$ cat config.mk
export PLATFORM = asap7
export DESIGN_NAME = cmd_seq_ctrl
export DESIGN_NICKNAME = d
export VERILOG_FILES = /design/src/rtl/cmd_pkg.sv /design/src/rtl/cmd_ret_stack.sv /design/src/rtl/cmd_seq_ctrl.sv
export SDC_FILE = /design/constraint.sdc
export NUM_CORES = 1
export LEC_CHECK = 0
export ABC_AREA = 1
export BUFFER_PORTS_ARGS = -buffer_cell BUFx3_ASAP7_75t_R
export CAP_MARGIN = 0
export CORE_ASPECT_RATIO = 0.7
export CORE_UTILIZATION = 50
export CORNER = WC
export DETAILED_ROUTE_END_ITERATION = 12
export PLACE_DENSITY = 0.68
export SYNTH_ARGS = -nofsm -noshare
export SYNTH_HDL_FRONTEND = slang
export SYNTH_SLANG_ARGS = --single-unit
$ cat constraint.sdc
# times in ps, capacitances in fF
create_clock -name clk -period 685 [get_ports clk]
set_input_delay 68.5 -clock clk [delete_from_list [all_inputs] [get_ports clk]]
set_output_delay 68.5 -clock clk [all_outputs]
set_load 2 [all_outputs]
$ cat src/rtl/cmd_pkg.sv
// Shared encodings for the command sequencer: pointer opcodes, command classes
// and FSM state encoding.
package cmd_pkg;

   localparam logic [2:0] PTR_NUL = 3'b000;
   localparam logic [2:0] PTR_JMP = 3'b001;
   localparam logic [2:0] PTR_SJF = 3'b010;
   localparam logic [2:0] PTR_SJB = 3'b100;

   localparam logic [2:0] CLS_EXE  = 3'b000;
   localparam logic [2:0] CLS_JMP  = 3'b001;
   localparam logic [2:0] CLS_SJF  = 3'b010;
   localparam logic [2:0] CLS_CALL = 3'b011;
   localparam logic [2:0] CLS_SJB  = 3'b100;
   localparam logic [2:0] CLS_RET  = 3'b101;
   localparam logic [2:0] CLS_RSV  = 3'b110;
   localparam logic [2:0] CLS_HALT = 3'b111;

   typedef enum logic [2:0] {
      S_IDLE     = 3'd0,
      S_FETCH    = 3'd1,
      S_WAIT     = 3'd2,
      S_DISPATCH = 3'd3,
      S_EXEC     = 3'd4,
      S_HALT     = 3'd5,
      S_RESUME   = 3'd6,
      S_FAULT    = 3'd7
   } state_t;

endpackage

$ cat src/rtl/cmd_ret_stack.sv
// Hardware return stack: register array indexed by an occupancy counter.
// Push on full and pop on empty are ignored; the caller turns them into a fault.
module cmd_ret_stack #(
   parameter int DEPTH = 8,
   parameter int WIDTH = 32
) (
   input  logic             clk,
   input  logic             nreset,
   input  logic             push,
   input  logic             pop,
   input  logic [WIDTH-1:0] push_data,
   output logic [WIDTH-1:0] top_data,
   output logic             full,
   output logic             empty
);

   localparam int AW = $clog2(DEPTH);

   logic [AW:0]      sp_q;
   logic [WIDTH-1:0] mem_q [DEPTH];
   logic [AW-1:0]    top_idx;

   assign full     = (sp_q == (AW+1)'(DEPTH));
   assign empty    = (sp_q == '0);
   assign top_idx  = sp_q[AW-1:0] - AW'(1);
   assign top_data = mem_q[top_idx];

   always_ff @(posedge clk or negedge nreset) begin
      if (!nreset) begin
         sp_q <= '0;
      end else if (push && !full) begin
         sp_q <= sp_q + (AW+1)'(1);
      end else if (pop && !empty) begin
         sp_q <= sp_q - (AW+1)'(1);
      end
   end

   // Entries need no reset: they are only read below the occupancy count.
   always_ff @(posedge clk) begin
      if (push && !full) begin
         mem_q[sp_q[AW-1:0]] <= push_data;
      end
   end

endmodule

$ cat src/rtl/cmd_seq_ctrl.sv
// Fetch/dispatch sequencer driving the command pointer, the command memory
// port and the execute-unit handshake; owns the return stack.
//
// state    | meaning
// ---------+-------------------------------------------------------------
// IDLE     | after reset, pointer held, waiting for ptr_ready & run
// FETCH    | first request cycle, mem_addr taken from ptr_addr
// WAIT     | request held with latched address until mem_ack
// DISPATCH | decode latched word, issue branch/call/return to pointer
// EXEC     | offer EXE word to execute unit; step pointer on handshake
// HALT     | halted=1, pointer held until run
// RESUME   | one NUL cycle stepping past the HALT word
// FAULT    | sticky error, pointer held until reset
module cmd_seq_ctrl
   import cmd_pkg::*;
#(
   parameter int                   BUS_WIDTH   = 32,
   parameter logic [BUS_WIDTH-1:0] PTR_BASE    = '0,
   parameter int                   STACK_DEPTH = 8
) (
   input  logic                 clk,
   input  logic                 nreset,
   input  logic                 run,
   input  logic [BUS_WIDTH-1:0] ptr_addr,
   input  logic                 ptr_ready,
   output logic [2:0]           ptr_opcode,
   output logic [BUS_WIDTH-1:0] ptr_addr_to,
   output logic                 mem_req,
   output logic [BUS_WIDTH-1:0] mem_addr,
   input  logic                 mem_ack,
   input  logic [BUS_WIDTH-1:0] mem_data,
   output logic                 exe_valid,
   output logic [BUS_WIDTH-1:0] exe_instr,
   input  logic                 exe_ready,
   output logic                 halted,
   output logic                 fault
);

   state_t               state_q, state_d;
   logic [BUS_WIDTH-1:0] instr_q;
   logic [BUS_WIDTH-1:0] addr_q;
   logic [2:0]           cls;
   logic [BUS_WIDTH-1:0] operand;
   logic [BUS_WIDTH-1:0] hold_addr;
   logic [BUS_WIDTH-1:0] ret_addr;
   logic                 push, pop, stk_full, stk_empty;
   logic [BUS_WIDTH-1:0] stk_top;

   assign cls       = instr_q[BUS_WIDTH-1 -: 3];
   assign operand   = {3'b000, instr_q[BUS_WIDTH-4:0]};
   assign hold_addr = ptr_addr - PTR_BASE;
   assign ret_addr  = hold_addr + BUS_WIDTH'(1);

   cmd_ret_stack #(
      .DEPTH (STACK_DEPTH),
      .WIDTH (BUS_WIDTH)
   ) u_stack (
      .clk       (clk),
      .nreset    (nreset),
      .push      (push),
      .pop       (pop),
      .push_data (ret_addr),
      .top_data  (stk_top),
      .full      (stk_full),
      .empty     (stk_empty)
   );

   always_ff @(posedge clk or negedge nreset) begin
      if (!nreset) begin
         state_q <= S_IDLE;
         instr_q <= '0;
         addr_q  <= '0;
      end else begin
         state_q <= state_d;
         if (state_q == S_FETCH) addr_q <= ptr_addr;
         if ((state_q == S_FETCH || state_q == S_WAIT) && mem_ack) instr_q <= mem_data;
      end
   end

   always_comb begin
      state_d = state_q;
      unique case (state_q)
         S_IDLE:   if (ptr_ready && run) state_d = S_FETCH;
         S_FETCH:  state_d = mem_ack ? S_DISPATCH : S_WAIT;
         S_WAIT:   if (mem_ack) state_d = S_DISPATCH;
         S_DISPATCH: begin
            unique case (cls)
               CLS_EXE:  state_d = S_EXEC;
               CLS_CALL: state_d = stk_full  ? S_FAULT : S_FETCH;
               CLS_RET:  state_d = stk_empty ? S_FAULT : S_FETCH;
               CLS_HALT: state_d = S_HALT;
               CLS_RSV:  state_d = S_FAULT;
               default:  state_d = S_FETCH;
            endcase
         end
         S_EXEC:   if (exe_ready) state_d = S_FETCH;
         S_HALT:   if (run) state_d = S_RESUME;
         S_RESUME: state_d = S_FETCH;
         S_FAULT:  state_d = S_FAULT;
         default:  state_d = S_IDLE;
      endcase
   end

   // The pointer moves every clock, so "hold" is a jump to its own address.
   always_comb begin
      ptr_opcode  = PTR_JMP;
      ptr_addr_to = hold_addr;
      push        = 1'b0;
      pop         = 1'b0;
      unique case (state_q)
         S_DISPATCH: begin
            unique case (cls)
               CLS_JMP: begin ptr_opcode = PTR_JMP; ptr_addr_to = operand; end
               CLS_SJF: begin ptr_opcode = PTR_SJF; ptr_addr_to = operand; end
               CLS_SJB: begin ptr_opcode = PTR_SJB; ptr_addr_to = operand; end
               CLS_CALL: if (!stk_full) begin
                  push        = 1'b1;
                  ptr_addr_to = operand;
               end
               CLS_RET: if (!stk_empty) begin
                  pop         = 1'b1;
                  ptr_addr_to = stk_top;
               end
               default: ;
            endcase
         end
         S_EXEC:   if (exe_ready) ptr_opcode = PTR_NUL;
         S_RESUME: ptr_opcode = PTR_NUL;
         default: ;
      endcase
   end

   assign mem_req   = (state_q == S_FETCH) || (state_q == S_WAIT);
   assign mem_addr  = (state_q == S_FETCH) ? ptr_addr : addr_q;
   assign exe_valid = (state_q == S_EXEC);
   assign exe_instr = instr_q;
   assign halted    = (state_q == S_HALT);
   assign fault     = (state_q == S_FAULT);

endmodule

# After elaboration in Yosys (flattened, before gate mapping)

Memories as Yosys holds them, arrays and structs flattened.
Index checks and enable logic that the tools add are counted.

Mux-type cells: 27
Reductions and logical operators: 13
Equal/unequal tests: 19
$add $sub $neg: 4

Operators with widths:

| kind                                                                   | number |
|---|---|
| 32-bit two-way mux                                                     | 4 |
| 32-bit case mux with 3 select lines                                    | 1 |
| 32-bit by 1-bit adder with 32-bit output (second input constant)       | 1 |
| 3-bit equality test (second input constant)                            | 8 |
| 3-bit case mux with 8 select lines                                     | 1 |
| 3-bit two-way mux                                                      | 6 |
| 3-bit case mux with 5 select lines                                     | 1 |
| 3-bit by 2-bit equality test with 1-bit output (second input constant) | 4 |
| 1-bit two-way mux                                                      | 10 |
| 3-bit case mux with 3 select lines                                     | 1 |
| 4-bit two-way mux                                                      | 2 |
| 3-bit by 1-bit equality test with 1-bit output (second input constant) | 2 |
| 3-bit zero test                                                        | 2 |
| 2-bit inequality test (second input constant)                          | 3 |
| 3-bit case mux with 2 select lines                                     | 1 |
| 4-bit by 1-bit adder with 4-bit output (second input constant)         | 1 |
| 4-bit equality test (second input constant)                            | 1 |
| 1-bit logical AND                                                      | 4 |
| 4-bit zero test                                                        | 1 |
| 4-bit AND reduction                                                    | 1 |
| 4-bit by 1-bit subtractor with 4-bit output (second input constant)    | 1 |
| 3-bit OR reduction                                                     | 1 |
| 3-bit by 1-bit subtractor with 3-bit output (second input constant)    | 1 |
| 1-bit zero test                                                        | 2 |
| other kinds (3)                                                        | 3 |

Input port bits: 70
Logic and storage cells: 68
Memories kept: 1
Output and inout bits: 103
Register bits after elaboration: 71
RAM bits: 256

Memory list:

| memory        | words | bits a word | rd ports | clocked after memory_dff | wr ports | RTL line            | text |
|---|---|---|---|---|---|---|---|
| u_stack.mem_q | 8     | 32          | 1        | 0                        | 1        | cmd_ret_stack.sv:20 | `logic [WIDTH-1:0] mem_q [DEPTH];` |

# Depth between registers and ports, before layout

Gate-level depths: netlist (run 1).

Depth in word-level cells: 7
Mapped depth: 11
Mapped depth without buffers: 9

# Cells and area by module

A second synthesis (run 1) with hierarchy kept.

Cells, all modules: 1,909
Area, all modules: 249.405 um^2

Modules (own cells, without submodules):

| module        | instances | cells each | area an instance (um^2) |
|---|---|---|---|
| cmd_ret_stack | 1         | 1,303      | 170.149 |
| cmd_seq_ctrl  | 1         | 606        | 79.257 |

# Worst setup path before layout (run 1)

Ideal clock, no wire load.

Kind: flip-flop to output port
From: reg u_stack.sp_q[0]
To: out ptr_addr_to[15]
Cell stages (with the launch flop): 12
Path slack: 166.4 ps
Arrival: 450.1 ps
Cell sequence: DFFASRHQNx1 BUFx6f NAND2x2 OR3x1 INVx2 AND2x4 NOR2x1 NAND2x1 BUFx6f BUFx6f NAND2x1 AOI21x1

Word-level cells in the longest chain between the ends: 5

RTL lines:

| element                                     | RTL line            | text |
|---|---|---|
| from (decl)                                 | cmd_ret_stack.sv:19 | `logic [AW:0] sp_q;` |
| from (signal assigned)                      | cmd_ret_stack.sv:32 | `sp_q <= sp_q + (AW+1)'(1);` |
| from (signal assigned)                      | cmd_ret_stack.sv:34 | `sp_q <= sp_q - (AW+1)'(1);` |
| 3-bit by 1-bit subtractor with 3-bit output | cmd_ret_stack.sv:25 | `assign top_idx = sp_q[AW-1:0] - AW'(1);` |
| memory 8 x 32 bit                           | -                   |  |
| 32-bit two-way mux                          | cmd_seq_ctrl.sv:120 | `CLS_RET: if (!stk_empty) begin` |
| 32-bit case mux with 3 select lines *       | cmd_seq_ctrl.sv:112 | `unique case (cls)` |
| 32-bit two-way mux *                        | cmd_seq_ctrl.sv:110 | `unique case (state_q)` |
| to (decl)                                   | cmd_seq_ctrl.sv:27  | `output logic [BUS_WIDTH-1:0] ptr_addr_to,` |

Every way passes the cells marked *; elsewhere a longest branch is shown, timed or not.

# Final worst setup path (run 1)

From: reg u_stack.sp_q[2]
To: out ptr_addr_to[10]

The elaborated chain is that of the path after synthesis.

==> results of run 1 <==
state kept, by name (all words and copies together) (netlist names):
register and cells:
state_q 3, u_stack.mem_q 256, addr_q 32, exe_instr 32, u_stack.sp_q 4
per-layer routing:
metal,vias up,share of wire,GRT usage
M3,1219,0.48,0.251
M5,0,0.033,0.0244
M6,0,0,0
M4,239,0.10,0.0232
M2,10100,0.39,0.297
M7,-,0,0
M1,6802,-,-
how the worst max path moves through the flow:
| stage | to | slack (ps) | depth (start not counted) |
|---|---|---|---|
| after floorplan | ptr_addr_to[15] | 166 | 11 |
| after global placement | u_stack.mem_q[3][21] | 68 | 9 |
| after detailed placement | u_stack.mem_q[1][17] | 62 | 8 |
| after CTS | ptr_addr_to[5] | 0.2 | 9 |
| after global routing | ptr_addr_to[22] | -4 | 10 |
| final | ptr_addr_to[10] | 13 | 8 |
worst max-delay path, cell delays in order (launching register included):
cell and delay, ps:
DFFASRHQNx1 109, INVx1 28, BUFx2 53, XOR2x2 55, BUFx5 69, OR3x1 65
AOI22x1 36, AOI21x1 21, BUFx3 33
cell usage in the layout (no fill, tap or decap), types with 5 or more instances in the layout:
| cell type | Yosys | layout |
|---|---|---|
| AND3x1 | 41 | 41 |
| INVx3 | 6 | 7 |
| BUFx10 | 0 | 5 |
| BUFx6f | 3 | 11 |
| OAI21x1 | 28 | 28 |
| NOR2x2 | 4 | 8 |
| BUFx3 | 36 | 186 |
| OAI22x1 | 25 | 25 |
| TIEHIx1 | 1 | 71 |
| AO22x1 | 49 | 48 |
| AOI22x1 | 29 | 29 |
| NAND3x1 | 6 | 6 |
| AOI21x1 | 144 | 144 |
| AO21x1 | 243 | 243 |
| XNOR2x2 | 7 | 7 |
| OR3x1 | 89 | 89 |
| NAND2x2 | 5 | 6 |
| BUFx2 | 87 | 127 |
| NOR2x1 | 347 | 343 |
| BUFx16f | 0 | 16 |
| XOR2x2 | 26 | 26 |
| INVx1 | 208 | 203 |
| AND2x2 | 32 | 32 |
| NAND2x1 | 125 | 124 |
| AND4x1 | 26 | 26 |
| DFFHQNx1 | 256 | 256 |
| DFFASRHQNx1 | 71 | 71 |
| INVx2 | 10 | 15 |
metrics by stage:
stage | setup TNS (ps) | hold slack [ps]
after global routing | -6.07 | 2.21
after floorplan | 0 | 40.3
final | 0 | 3.81
after detailed placement | 0 | 95.7
after global placement | 0 | 94.5
after CTS | 0 | 1.11
cell families after synthesis:
| group | Yosys count | share of synthesized area |
|---|---|---|
| compound gates | 526 | 0.230 |
| other cells | 1 | 0.000177 |
| fa+ha+maj | 1 | 0.000824 |
| simple gates | 688 | 0.251 |
| xor+xnor | 33 | 0.0214 |
| flops | 327 | 0.410 |
| buf+inv | 362 | 0.0865 |
report_power, final:
| part | internal [W] | switching, W | leakage (nW) | total (W) |
|---|---|---|---|---|
| logic | 0.000506 | 0.000656 | 2200 | 0.00116 |
| registers | 0.000738 | 0.0000802 | 931 | 0.000819 |
| clock network | 0.000173 | 0.000160 | 162 | 0.000333 |
final cells by class:
class	count	area (µm²)
Clock buffer	27	7.04
Clock inverter	6	0.831
Fill cell	2535	206
Inverter	225	10.3
Multi-Input combinational cell	1248	125
Sequential cell	327	102
Tap cell	171	4.99
Tie cell	71	3.11
Timing Repair Buffer	335	29.2
repair_timing:
item / CTS / global route
cloned: 0 / 3
setup buffers: 12 / 5
resized for setup: 27 / 26
hold endpoints to repair: 113 / 0
pin swaps: 0 / 2
hold buffers: 98 / 0
endpoints found under the setup margin: 32 / 32
==> flow_metrics.env, run 1 <==
export IMPL_io_buffers=172
export IMPL_areaGrowthSynthToFinish_pct=13.8
export IMPL_via_count=18300
export IMPL_fin_skew_ps=11.8
export IMPL_postPlaceCellArea_um2=264
export IMPL_layout_min_cycle_time_ps=672
export IMPL_r2r_start="exe_instr[31]"
export IMPL_wl_m3_mm=3.00
export IMPL_critPathCaptureType="output pin"
export IMPL_startpoint="u_stack.sp_q[2]"
export IMPL_grt_max_degree=66
export IMPL_power_w=0.00232
export IMPL_drtIter0Drc=334
export IMPL_path_clk_slew_ps=25
export IMPL_ys_ff_latch=327
export IMPL_syn_area_per_cell_um2=0.128
export IMPL_fin_crit_sh=0.982
export IMPL_yosysSeqAreaShare=0.410
export IMPL_cts_tree="done"
export IMPL_synth_commonest_cells="NOR2x1 (347), DFFHQNx1 (256), AO21x1 (243), INVx1 (208), AOI21x1 (144)"
export IMPL_clock_sinks=327
export IMPL_place_inst=2259
export IMPL_die_y_um=20.6
export IMPL_syn_inst=1938
export IMPL_wire_per_inst_um=2.59
export IMPL_n_antenna_cell=0
export IMPL_outcome="finished clean"
export IMPL_critPathArrivalTime_ps=604
export IMPL_synth_cell_types=39
export IMPL_drive_above_1_share=0.215
export IMPL_power_density_nw_per_um2=8220
export IMPL_synth_most_common_cell="NOR2x1"
export IMPL_worst_r2r_endpoint="u_stack.mem_q[3][21]"
export IMPL_critPathKind="reg -> out"
export IMPL_wl_m4_um=620
export IMPL_m2_length_mm=2.40
export IMPL_grt_pass1_wl_mm=9.14
export IMPL_fin_area_um2=282
export IMPL_io_pins=173
export IMPL_clockBufferDepth=3
export IMPL_gp_congestion=0.615
export IMPL_ff2ff_setup_slack_ps=80
export IMPL_cts_buffers_inserted=19
export IMPL_dp_hpwl_mm=4.45
export IMPL_rows=68
export IMPL_fmax_mhz=1490
export IMPL_vdd_ir_drop_max_uv=4750
export IMPL_finish_utilization=0.578
export IMPL_grt_pass1_vias=16100
export IMPL_stdcell_count=2410
export IMPL_h_tree_depth=1
export IMPL_leakage_nw=3300
export IMPL_clk_latency_ps=127
export IMPL_hp_class="in -> async"
export IMPL_syn_cell_area_um2=248
export IMPL_pre_cts_slack_ps=61.6
export IMPL_yosysWarnings=1
export IMPL_hold_viol=0
export IMPL_worstRegToRegCells=9
export IMPL_worst_pin_slew_ps=252
export IMPL_core_area_um2=488
export IMPL_grt_use_total=0.123
export IMPL_synthTopCellsByArea="DFFHQNx1 (30%), NOR2x1 (12%), DFFASRHQNx1 (11%), AO21x1 (8.6%), AOI21x1 (6.8%)"
export IMPL_cts_root_buf="BUFx8"
export IMPL_drv_slew=0
export IMPL_die_area_um2=590
export IMPL_crit_fanout=33
export IMPL_cp_start_kind="flip-flop"
export IMPL_synth_flop_cell="DFFHQNx1"
export IMPL_fin_ws_ps=12.6
export IMPL_route_detailed_drc=0
export IMPL_drv_cap=0
export IMPL_slew_headroom=0.212
export IMPL_nNetsFinal=2298
export IMPL_async_reset_ff_frac=0.217
export IMPL_synth_top_area_cell="DFFHQNx1"
export IMPL_via_per_inst=7.60
export IMPL_overflow=0
export IMPL_wl_mm=6.23
export IMPL_setup_viol=0
export IMPL_drtAntennaViolNets=0
export IMPL_yosys_area_top_type_share=0.301
export IMPL_die_w_um=28.6
export IMPL_start_util=0.508
export IMPL_dr_pass1_iters=4
export IMPL_rsz0062_at_grt="true"
export IMPL_worstPathRequired_ps=617
No activity file was read; power rests on OpenSTA's default activity.
==> run 2: changes to the inputs <==
--- a/config.mk
+++ b/config.mk
@@ -9,10 +9,10 @@
 export BUFFER_PORTS_ARGS = -buffer_cell BUFx3_ASAP7_75t_R
 export CAP_MARGIN = 0
 export CORE_ASPECT_RATIO = 0.7
-export CORE_UTILIZATION = 50
+export CORE_UTILIZATION = 34
 export CORNER = WC
 export DETAILED_ROUTE_END_ITERATION = 12
-export PLACE_DENSITY = 0.68
+export PLACE_DENSITY = 0.5
 export SYNTH_ARGS = -nofsm -noshare
 export SYNTH_HDL_FRONTEND = slang
 export SYNTH_SLANG_ARGS = --single-unit
==> run 2 against run 1 <==
Effect of this change:
- sequential cell count is the same
- clock skew grew 0.87 ps
- first-iteration DRC count shrank 5.4%
- via count grew 0.55%
- total power grew 2.2%
- clock power grew 4%
- sequential share of layout area shrank 0.54 points
- wire length grew 13%
- global-route usage shrank 2.7 points
- critical path type unchanged
==> flow_metrics.env, run 2 (synthesis gave the netlist of run 1 again) <==
export IMPL_hp_class="in -> reg"
export IMPL_whs_ps=8.10
export IMPL_die_area_um2=842
export IMPL_wire_per_inst_um=2.86
export IMPL_via_count=18400
export IMPL_core_area_um2=721
export IMPL_power_w=0.00237
export IMPL_critPathArrivalTime_ps=607
export IMPL_cts_tree="done"
export IMPL_clk_latency_ps=132
export IMPL_largest_reg_flops=256
export IMPL_wl_mm=7.07
export IMPL_route_detailed_drc=0
export IMPL_drv_cap=0
export IMPL_worstPathRequired_ps=617
export IMPL_grt_max_degree=65
export IMPL_gp_congestion=0.583
export IMPL_path_clk_slew_ps=25
export IMPL_final_cell_mix="NOR2x1 (341), DFFHQNx1 (256), AO21x1 (243)"
export IMPL_io_pins=173
export IMPL_power_density_nw_per_um2=8280
export IMPL_nNetsFinal=2319
export IMPL_leakage_nw=3370
export IMPL_worstPathCellList="BUFx3 > NAND2x2 > OR3x1 > INVx2 > AND2x4 > NOR2x2 > NAND2x2 > BUFx3 > BUFx12f > NAND2x1 > AOI21x1 > BUFx3"
export IMPL_slew_headroom=0.320
export IMPL_die_y_um=24.6
export IMPL_rsz0062_at_grt="true"
export IMPL_layout_commonest_cell="NOR2x1"
export IMPL_crit_path_top_delay_cell="DFFASRHQNx1"
export IMPL_worst_pin_slew_ps=218
export IMPL_crit_top_cell="BUFx3"
export IMPL_cts_root_buf="BUFx8"
export IMPL_fin_ws_ps=9.77
export IMPL_grt_pass1_vias=16000
export IMPL_critPathCaptureType="output pin"
export IMPL_grt_pass1_wl_mm=9.98
export IMPL_fin_skew_ps=12.7
export IMPL_io_buffers=172
export IMPL_drive_above_1_share=0.226
export IMPL_via_per_inst=7.46
export IMPL_setup_viol=0
export IMPL_areaGrowthSynthToFinish_pct=15.6
export IMPL_fmax_mhz=1480
export IMPL_outcome="finished clean"
export IMPL_hold_viol=0
export IMPL_critPathKind="reg -> out"
export IMPL_cp_start_kind="flip-flop"
export IMPL_n_antenna_cell=0
export IMPL_drv_slew=0
export IMPL_pre_cts_slack_ps=64.0
export IMPL_h_tree_depth=1
export IMPL_start_util=0.343
export IMPL_drtAntennaViolNets=0
export IMPL_vdd_ir_drop_max_uv=3320
export IMPL_die_w_um=34.3
export IMPL_dp_hpwl_mm=4.96
export IMPL_rows=83
export IMPL_fin_crit_sh=0.986
export IMPL_postPlaceCellArea_um2=265
export IMPL_cts_buffers_inserted=19
export IMPL_grt_use_total=0.0956
export IMPL_crit_fanout=8
export IMPL_fill_cells=3524
export IMPL_max_stage_delay_ps=99
export IMPL_clockBufferDepth=3
export IMPL_fin_area_um2=286
export IMPL_layout_min_cycle_time_ps=675
export IMPL_clock_sinks=327
export IMPL_overflow=0
export IMPL_dr_pass1_iters=4
export IMPL_drtIter0Drc=316
## run 2: critical path: cells and delay by family, from the launching register on
family	cells	cell delay, ps
AND/OR/NAND/NOR	6	179
buffers and inverters	5	162
flip-flops	1	99
AO/OA/AOI/OAI	1	31
## run 2: per-stage QoR
step | std cells | setup TNS (ps) | utilization
global route | 2469 | -99.6 | 0.397
detailed placement | 2300 | 0 | 0.368
finish | 2469 | 0 | 0.397
CTS | 2452 | -10.8 | 0.392
floorplan | 2008 | 0 | -
global placement | 2300 | 0 | 0.368
## run 2: metal layers
metal  wire [µm]  vias up  track usage
M6             0        0            0
M4           534      191       0.0220
M5           181        2       0.0155
M1             -     6845            -
M7             0        -            0
M3          3290      933        0.186
M2          3060    10400        0.242
## run 2: final cells by class
| cell class | instances | area, µm² | area share |
|---|---|---|---|
| clock buffer | 27 | 7.41 | 0.0259 |
| timing repair buffer | 356 | 31.5 | 0.110 |
| multi-input combinational | 1248 | 125 | 0.438 |
| inverter | 225 | 10.4 | 0.0363 |
| tap | 208 | 6.07 | 0.0212 |
| tie | 71 | 3.11 | 0.0109 |
| sequential | 327 | 102 | 0.355 |
| clock inverter | 7 | 0.846 | 0.00296 |
## run 2: path summary, 6_finish.rpt
check                                     start                    to  slack, ps  depth (start not counted)
setup reg to reg                  exe_instr[30]  u_stack.mem_q[3][19]        108                          9
hold / removal                      ptr_addr[2]             addr_q[2]          8                          3
hold reg to reg            u_stack.mem_q[1][31]  u_stack.mem_q[1][31]         96                          3
setup / recovery                u_stack.sp_q[0]       ptr_addr_to[15]         10                         12
min in group asynchronous                nreset             addr_q[6]         13                          4
max in group asynchronous                nreset         exe_instr[16]        588                          4
## run 2: report_power, final
group	leakage, nW	total [W]	internal (W)	switching, W
Sequential	931	0.000821	0.000738	0.0000823
Combinational	2270	0.00120	0.000528	0.000671
Clock	170	0.000346	0.000183	0.000163
## run 2: timing repair
item / CTS / global route
cloned: 0 / 6
hold buffers: 102 / 1
setup endpoints to repair: 32 / 31
setup buffers: 16 / 10
hold endpoints to repair: 102 / 1
pin swaps: 3 / 6
==> run 3: changes to the inputs <==
--- a/config.mk
+++ b/config.mk
@@ -15,4 +15,6 @@
 export PLACE_DENSITY = 0.5
 export SYNTH_ARGS = -nofsm -noshare
 export SYNTH_HDL_FRONTEND = slang
+export SYNTH_HIERARCHICAL = 1
+export SYNTH_MINIMUM_KEEP_SIZE = 0
 export SYNTH_SLANG_ARGS = --single-unit
==> run 3 against run 2 <==
Effect of this change:
- global-route usage fell by 0.92 points
- final cell count down 1.9%
- combinational power is 4% higher
- critical path depth decreased by 1
- area after synthesis increased by 0.72%
- register-to-register slack lost 83 ps
==> flow_metrics.env, run 3 <==
export IMPL_outcome="finished clean"
export IMPL_ys_ff_latch=327
export IMPL_wire_per_inst_um=2.66
export IMPL_grt_max_degree=84
export IMPL_drv_slew=0
export IMPL_start_util=0.345
export IMPL_crit_family="buffers and inverters"
export IMPL_rsz0062_at_grt="true"
export IMPL_die_w_um=34.4
export IMPL_postPlaceCellArea_um2=265
export IMPL_cp_start_kind="flip-flop"
export IMPL_dp_hpwl_mm=4.22
export IMPL_switching_power_w=0.000918
export IMPL_via_per_inst=7.44
export IMPL_fill_cells=3471
export IMPL_cts_tree="done"
export IMPL_wl_m4_um=431
export IMPL_worst_path_buf_inv=5
export IMPL_worstPathCellList="INVx2 > BUFx3 > XOR2x2 > BUFx6f > BUFx12f > AND5x1 > AOI21x1 > AND2x2 > AOI21x1 > OAI21x1 > BUFx3"
export IMPL_die_area_um2=848
export IMPL_hold_viol=0
export IMPL_drtAntennaViolNets=0
export IMPL_clock_sinks=327
export IMPL_h_tree_depth=1
export IMPL_critPathCaptureType="output pin"
export IMPL_drv_cap=0
export IMPL_finish_utilization=0.399
export IMPL_cts_buffers_inserted=19
export IMPL_nNetsFinal=2273
export IMPL_grt_pass1_vias=16300
export IMPL_stdcell_count=2422
export IMPL_whs_ps=6.33
export IMPL_crit_path_top_delay_cell="DFFASRHQNx1"
export IMPL_power_density_nw_per_um2=8370
export IMPL_fin_setup_tns_ps=0
export IMPL_syn_cell_area_um2=249
export IMPL_grt_pass1_wl_mm=9.39
export IMPL_layout_commonest_cell="NOR2x1"
export IMPL_wl_m3_mm=2.95
export IMPL_place_inst=2254
export IMPL_synthTopCellsByArea="DFFHQNx1 (30%), DFFASRHQNx1 (11%), NOR2x1 (10%), AO21x1 (9.2%), OR3x1 (9.2%)"
export IMPL_via_count=18000
export IMPL_wl_mm=6.44
export IMPL_io_pins=173
export IMPL_layout_min_cycle_time_ps=675
export IMPL_largest_reg_flops=256
export IMPL_final_cell_mix="NOR2x1 (292), OR3x1 (261), AO21x1 (261)"
export IMPL_drtIter0Drc=340
export IMPL_dr_pass1_iters=4
export IMPL_vdd_ir_drop_max_uv=3310
export IMPL_route_detailed_drc=0
export IMPL_fmax_mhz=1480
export IMPL_multiInputGateArea_um2=131
export IMPL_clk_latency_ps=128
export IMPL_m2_length_mm=2.91
export IMPL_critPathKind="reg -> out"
export IMPL_setup_viol=0
export IMPL_worstPathRequired_ps=617
export IMPL_seqCellArea_um2=102
export IMPL_slew_headroom=0.227
export IMPL_sequentialPowerShare=0.345
export IMPL_path_clk_slew_ps=25
export IMPL_gp_congestion=0.575
export IMPL_synth_commonest_cells="NOR2x1 (293), AO21x1 (261), OR3x1 (261), DFFHQNx1 (256), BUFx2 (107)"
export IMPL_areaGrowthSynthToFinish_pct=15.9
export IMPL_clockBufferDepth=3
export IMPL_fin_skew_ps=13.2
export IMPL_synth_top_area_cell="DFFHQNx1"
export IMPL_hp_class="in -> reg"
export IMPL_io_buffers=172
export IMPL_sw_frac_of_total=0.380
export IMPL_n_antenna_cell=0
export IMPL_synth_cell_types=34
export IMPL_synth_most_common_cell="NOR2x1"
export IMPL_yosys_area_top_type_share=0.299
export IMPL_leakage_nw=3600
export IMPL_comb_power_share=0.518
export IMPL_cts_root_buf="BUFx8"
export IMPL_fin_crit_sh=0.986
export IMPL_clockPowerShare=0.137
export IMPL_drive_above_1_share=0.272
export IMPL_core_area_um2=724
export IMPL_syn_inst=1909
export IMPL_overflow=0
export IMPL_grt_use_total=0.0864
export IMPL_critPathArrivalTime_ps=607
export IMPL_yosysWarnings=33
export IMPL_p_int_w=0.00150
export IMPL_crit_fanout=7
export IMPL_fin_area_um2=289
export IMPL_die_y_um=24.7
export IMPL_rows=83
export IMPL_async_reset_ff_frac=0.217
export IMPL_max_stage_delay_ps=96
export IMPL_worst_pin_slew_ps=247
export IMPL_synth_flop_cell="DFFHQNx1"
export IMPL_yosysSeqAreaShare=0.407
export IMPL_syn_area_per_cell_um2=0.131
run 3: cell count changes after synthesis, sizes merged, moves of 29 or more:
| cell | previous run | this run |
|---|---|---|
| INV | 225 | 91 |
| AOI22 | 29 | 0 |
| AOI21 | 144 | 66 |
| AO22 | 49 | 0 |
| NAND2 | 130 | 79 |
| AO21 | 243 | 292 |
| AND5 | 0 | 32 |
| OR3 | 89 | 261 |
| OAI21 | 28 | 75 |
| OA21 | 3 | 36 |
run 3: what timing repair did:
| action | CTS | global route |
|---|---|---|
| endpoints found under the setup margin | 32 | 32 |
| endpoints found under the hold margin | 99 | 0 |
| hold buffers | 101 | 0 |
| cloned | 4 | 9 |
| pin swaps | 7 | 19 |
| resized for setup | 52 | 61 |
| setup buffers | 11 | 11 |
run 3: per-stage QoR:
stage,total power [W],worst slack [ps]
floorplan,0.00173,89.1
CTS,0.00234,-0.171
global placement,0.00195,23.6
global route,0.00250,-15.4
detailed placement,0.00195,17.7
finish,0.00242,9.66
run 3: routing by layer:
layer | part of all wire | global-route usage
M2 | 0.45 | 0.220
M3 | 0.46 | 0.170
M4 | 0.067 | 0.0172
M5 | 0.024 | 0.0138
M6 | 0 | 0
M7 | 0 | 0
run 3: worst paths after layout:
check / start / to / slack, ps / cells past startpoint
setup / recovery: u_stack/sp_q[2] / ptr_addr_to[15] / 10 / 11
hold reg to reg: u_stack/mem_q[0][2] / u_stack/mem_q[0][2] / 97 / 2
max in group asynchronous: nreset / u_stack/sp_q[0] / 572 / 3
hold / removal: run / state_q[0] / 6 / 4
min in group asynchronous: nreset / addr_q[21] / 20 / 3
setup reg to reg: u_stack/sp_q[0] / u_stack/mem_q[1][7] / 25 / 14
run 3: worst reg2reg max path, stage delays in order (launching register included):
cell and delay (ps):
DFFASRHQNx1 102, BUFx3 43, NAND2x2 23, INVx3 21
NAND2x2 23, INVx2 14, OR4x1 68, BUFx2 41
NOR2x1 44, INVx2 38, NOR2x1 27, AND3x1 45
BUFx5 74, NOR2x1 47, AO21x1 38
run 3: kinds of logic (layout without fill, tap and decap cells):
group,after synthesis,after routing,share of synthesized area
DFF,327,327,0.407
other,2,71,0.000351
xor gates and xnor gates,27,27,0.0174
AOI/OAI and AO/OA,474,474,0.188
buffers and inverters,250,486,0.0744
and+or+nand+nor,829,829,0.313
run 3: cell type report:
type                            instances  area share
Timing Repair Buffer                  363       0.122
Clock inverter                          6     0.00202
Clock buffer                           26      0.0241
Tie cell                               71      0.0107
Inverter                               91      0.0153
Sequential cell                       327       0.351
Multi-Input combinational cell       1330       0.454
Tap cell                              208      0.0210
run 3: power by group through the flow:
| stage | combinational, W | sequential (W) | clock [W] |
|---|---|---|---|
| CTS | 0.00117 | 0.000834 | 0.000336 |
| detailed placement | 0.00110 | 0.000850 | 0 |
| floorplan | 0.000891 | 0.000834 | 0 |
| finish | 0.00125 | 0.000835 | 0.000332 |
| global route | 0.00131 | 0.000843 | 0.000349 |
| global placement | 0.00110 | 0.000849 | 0 |
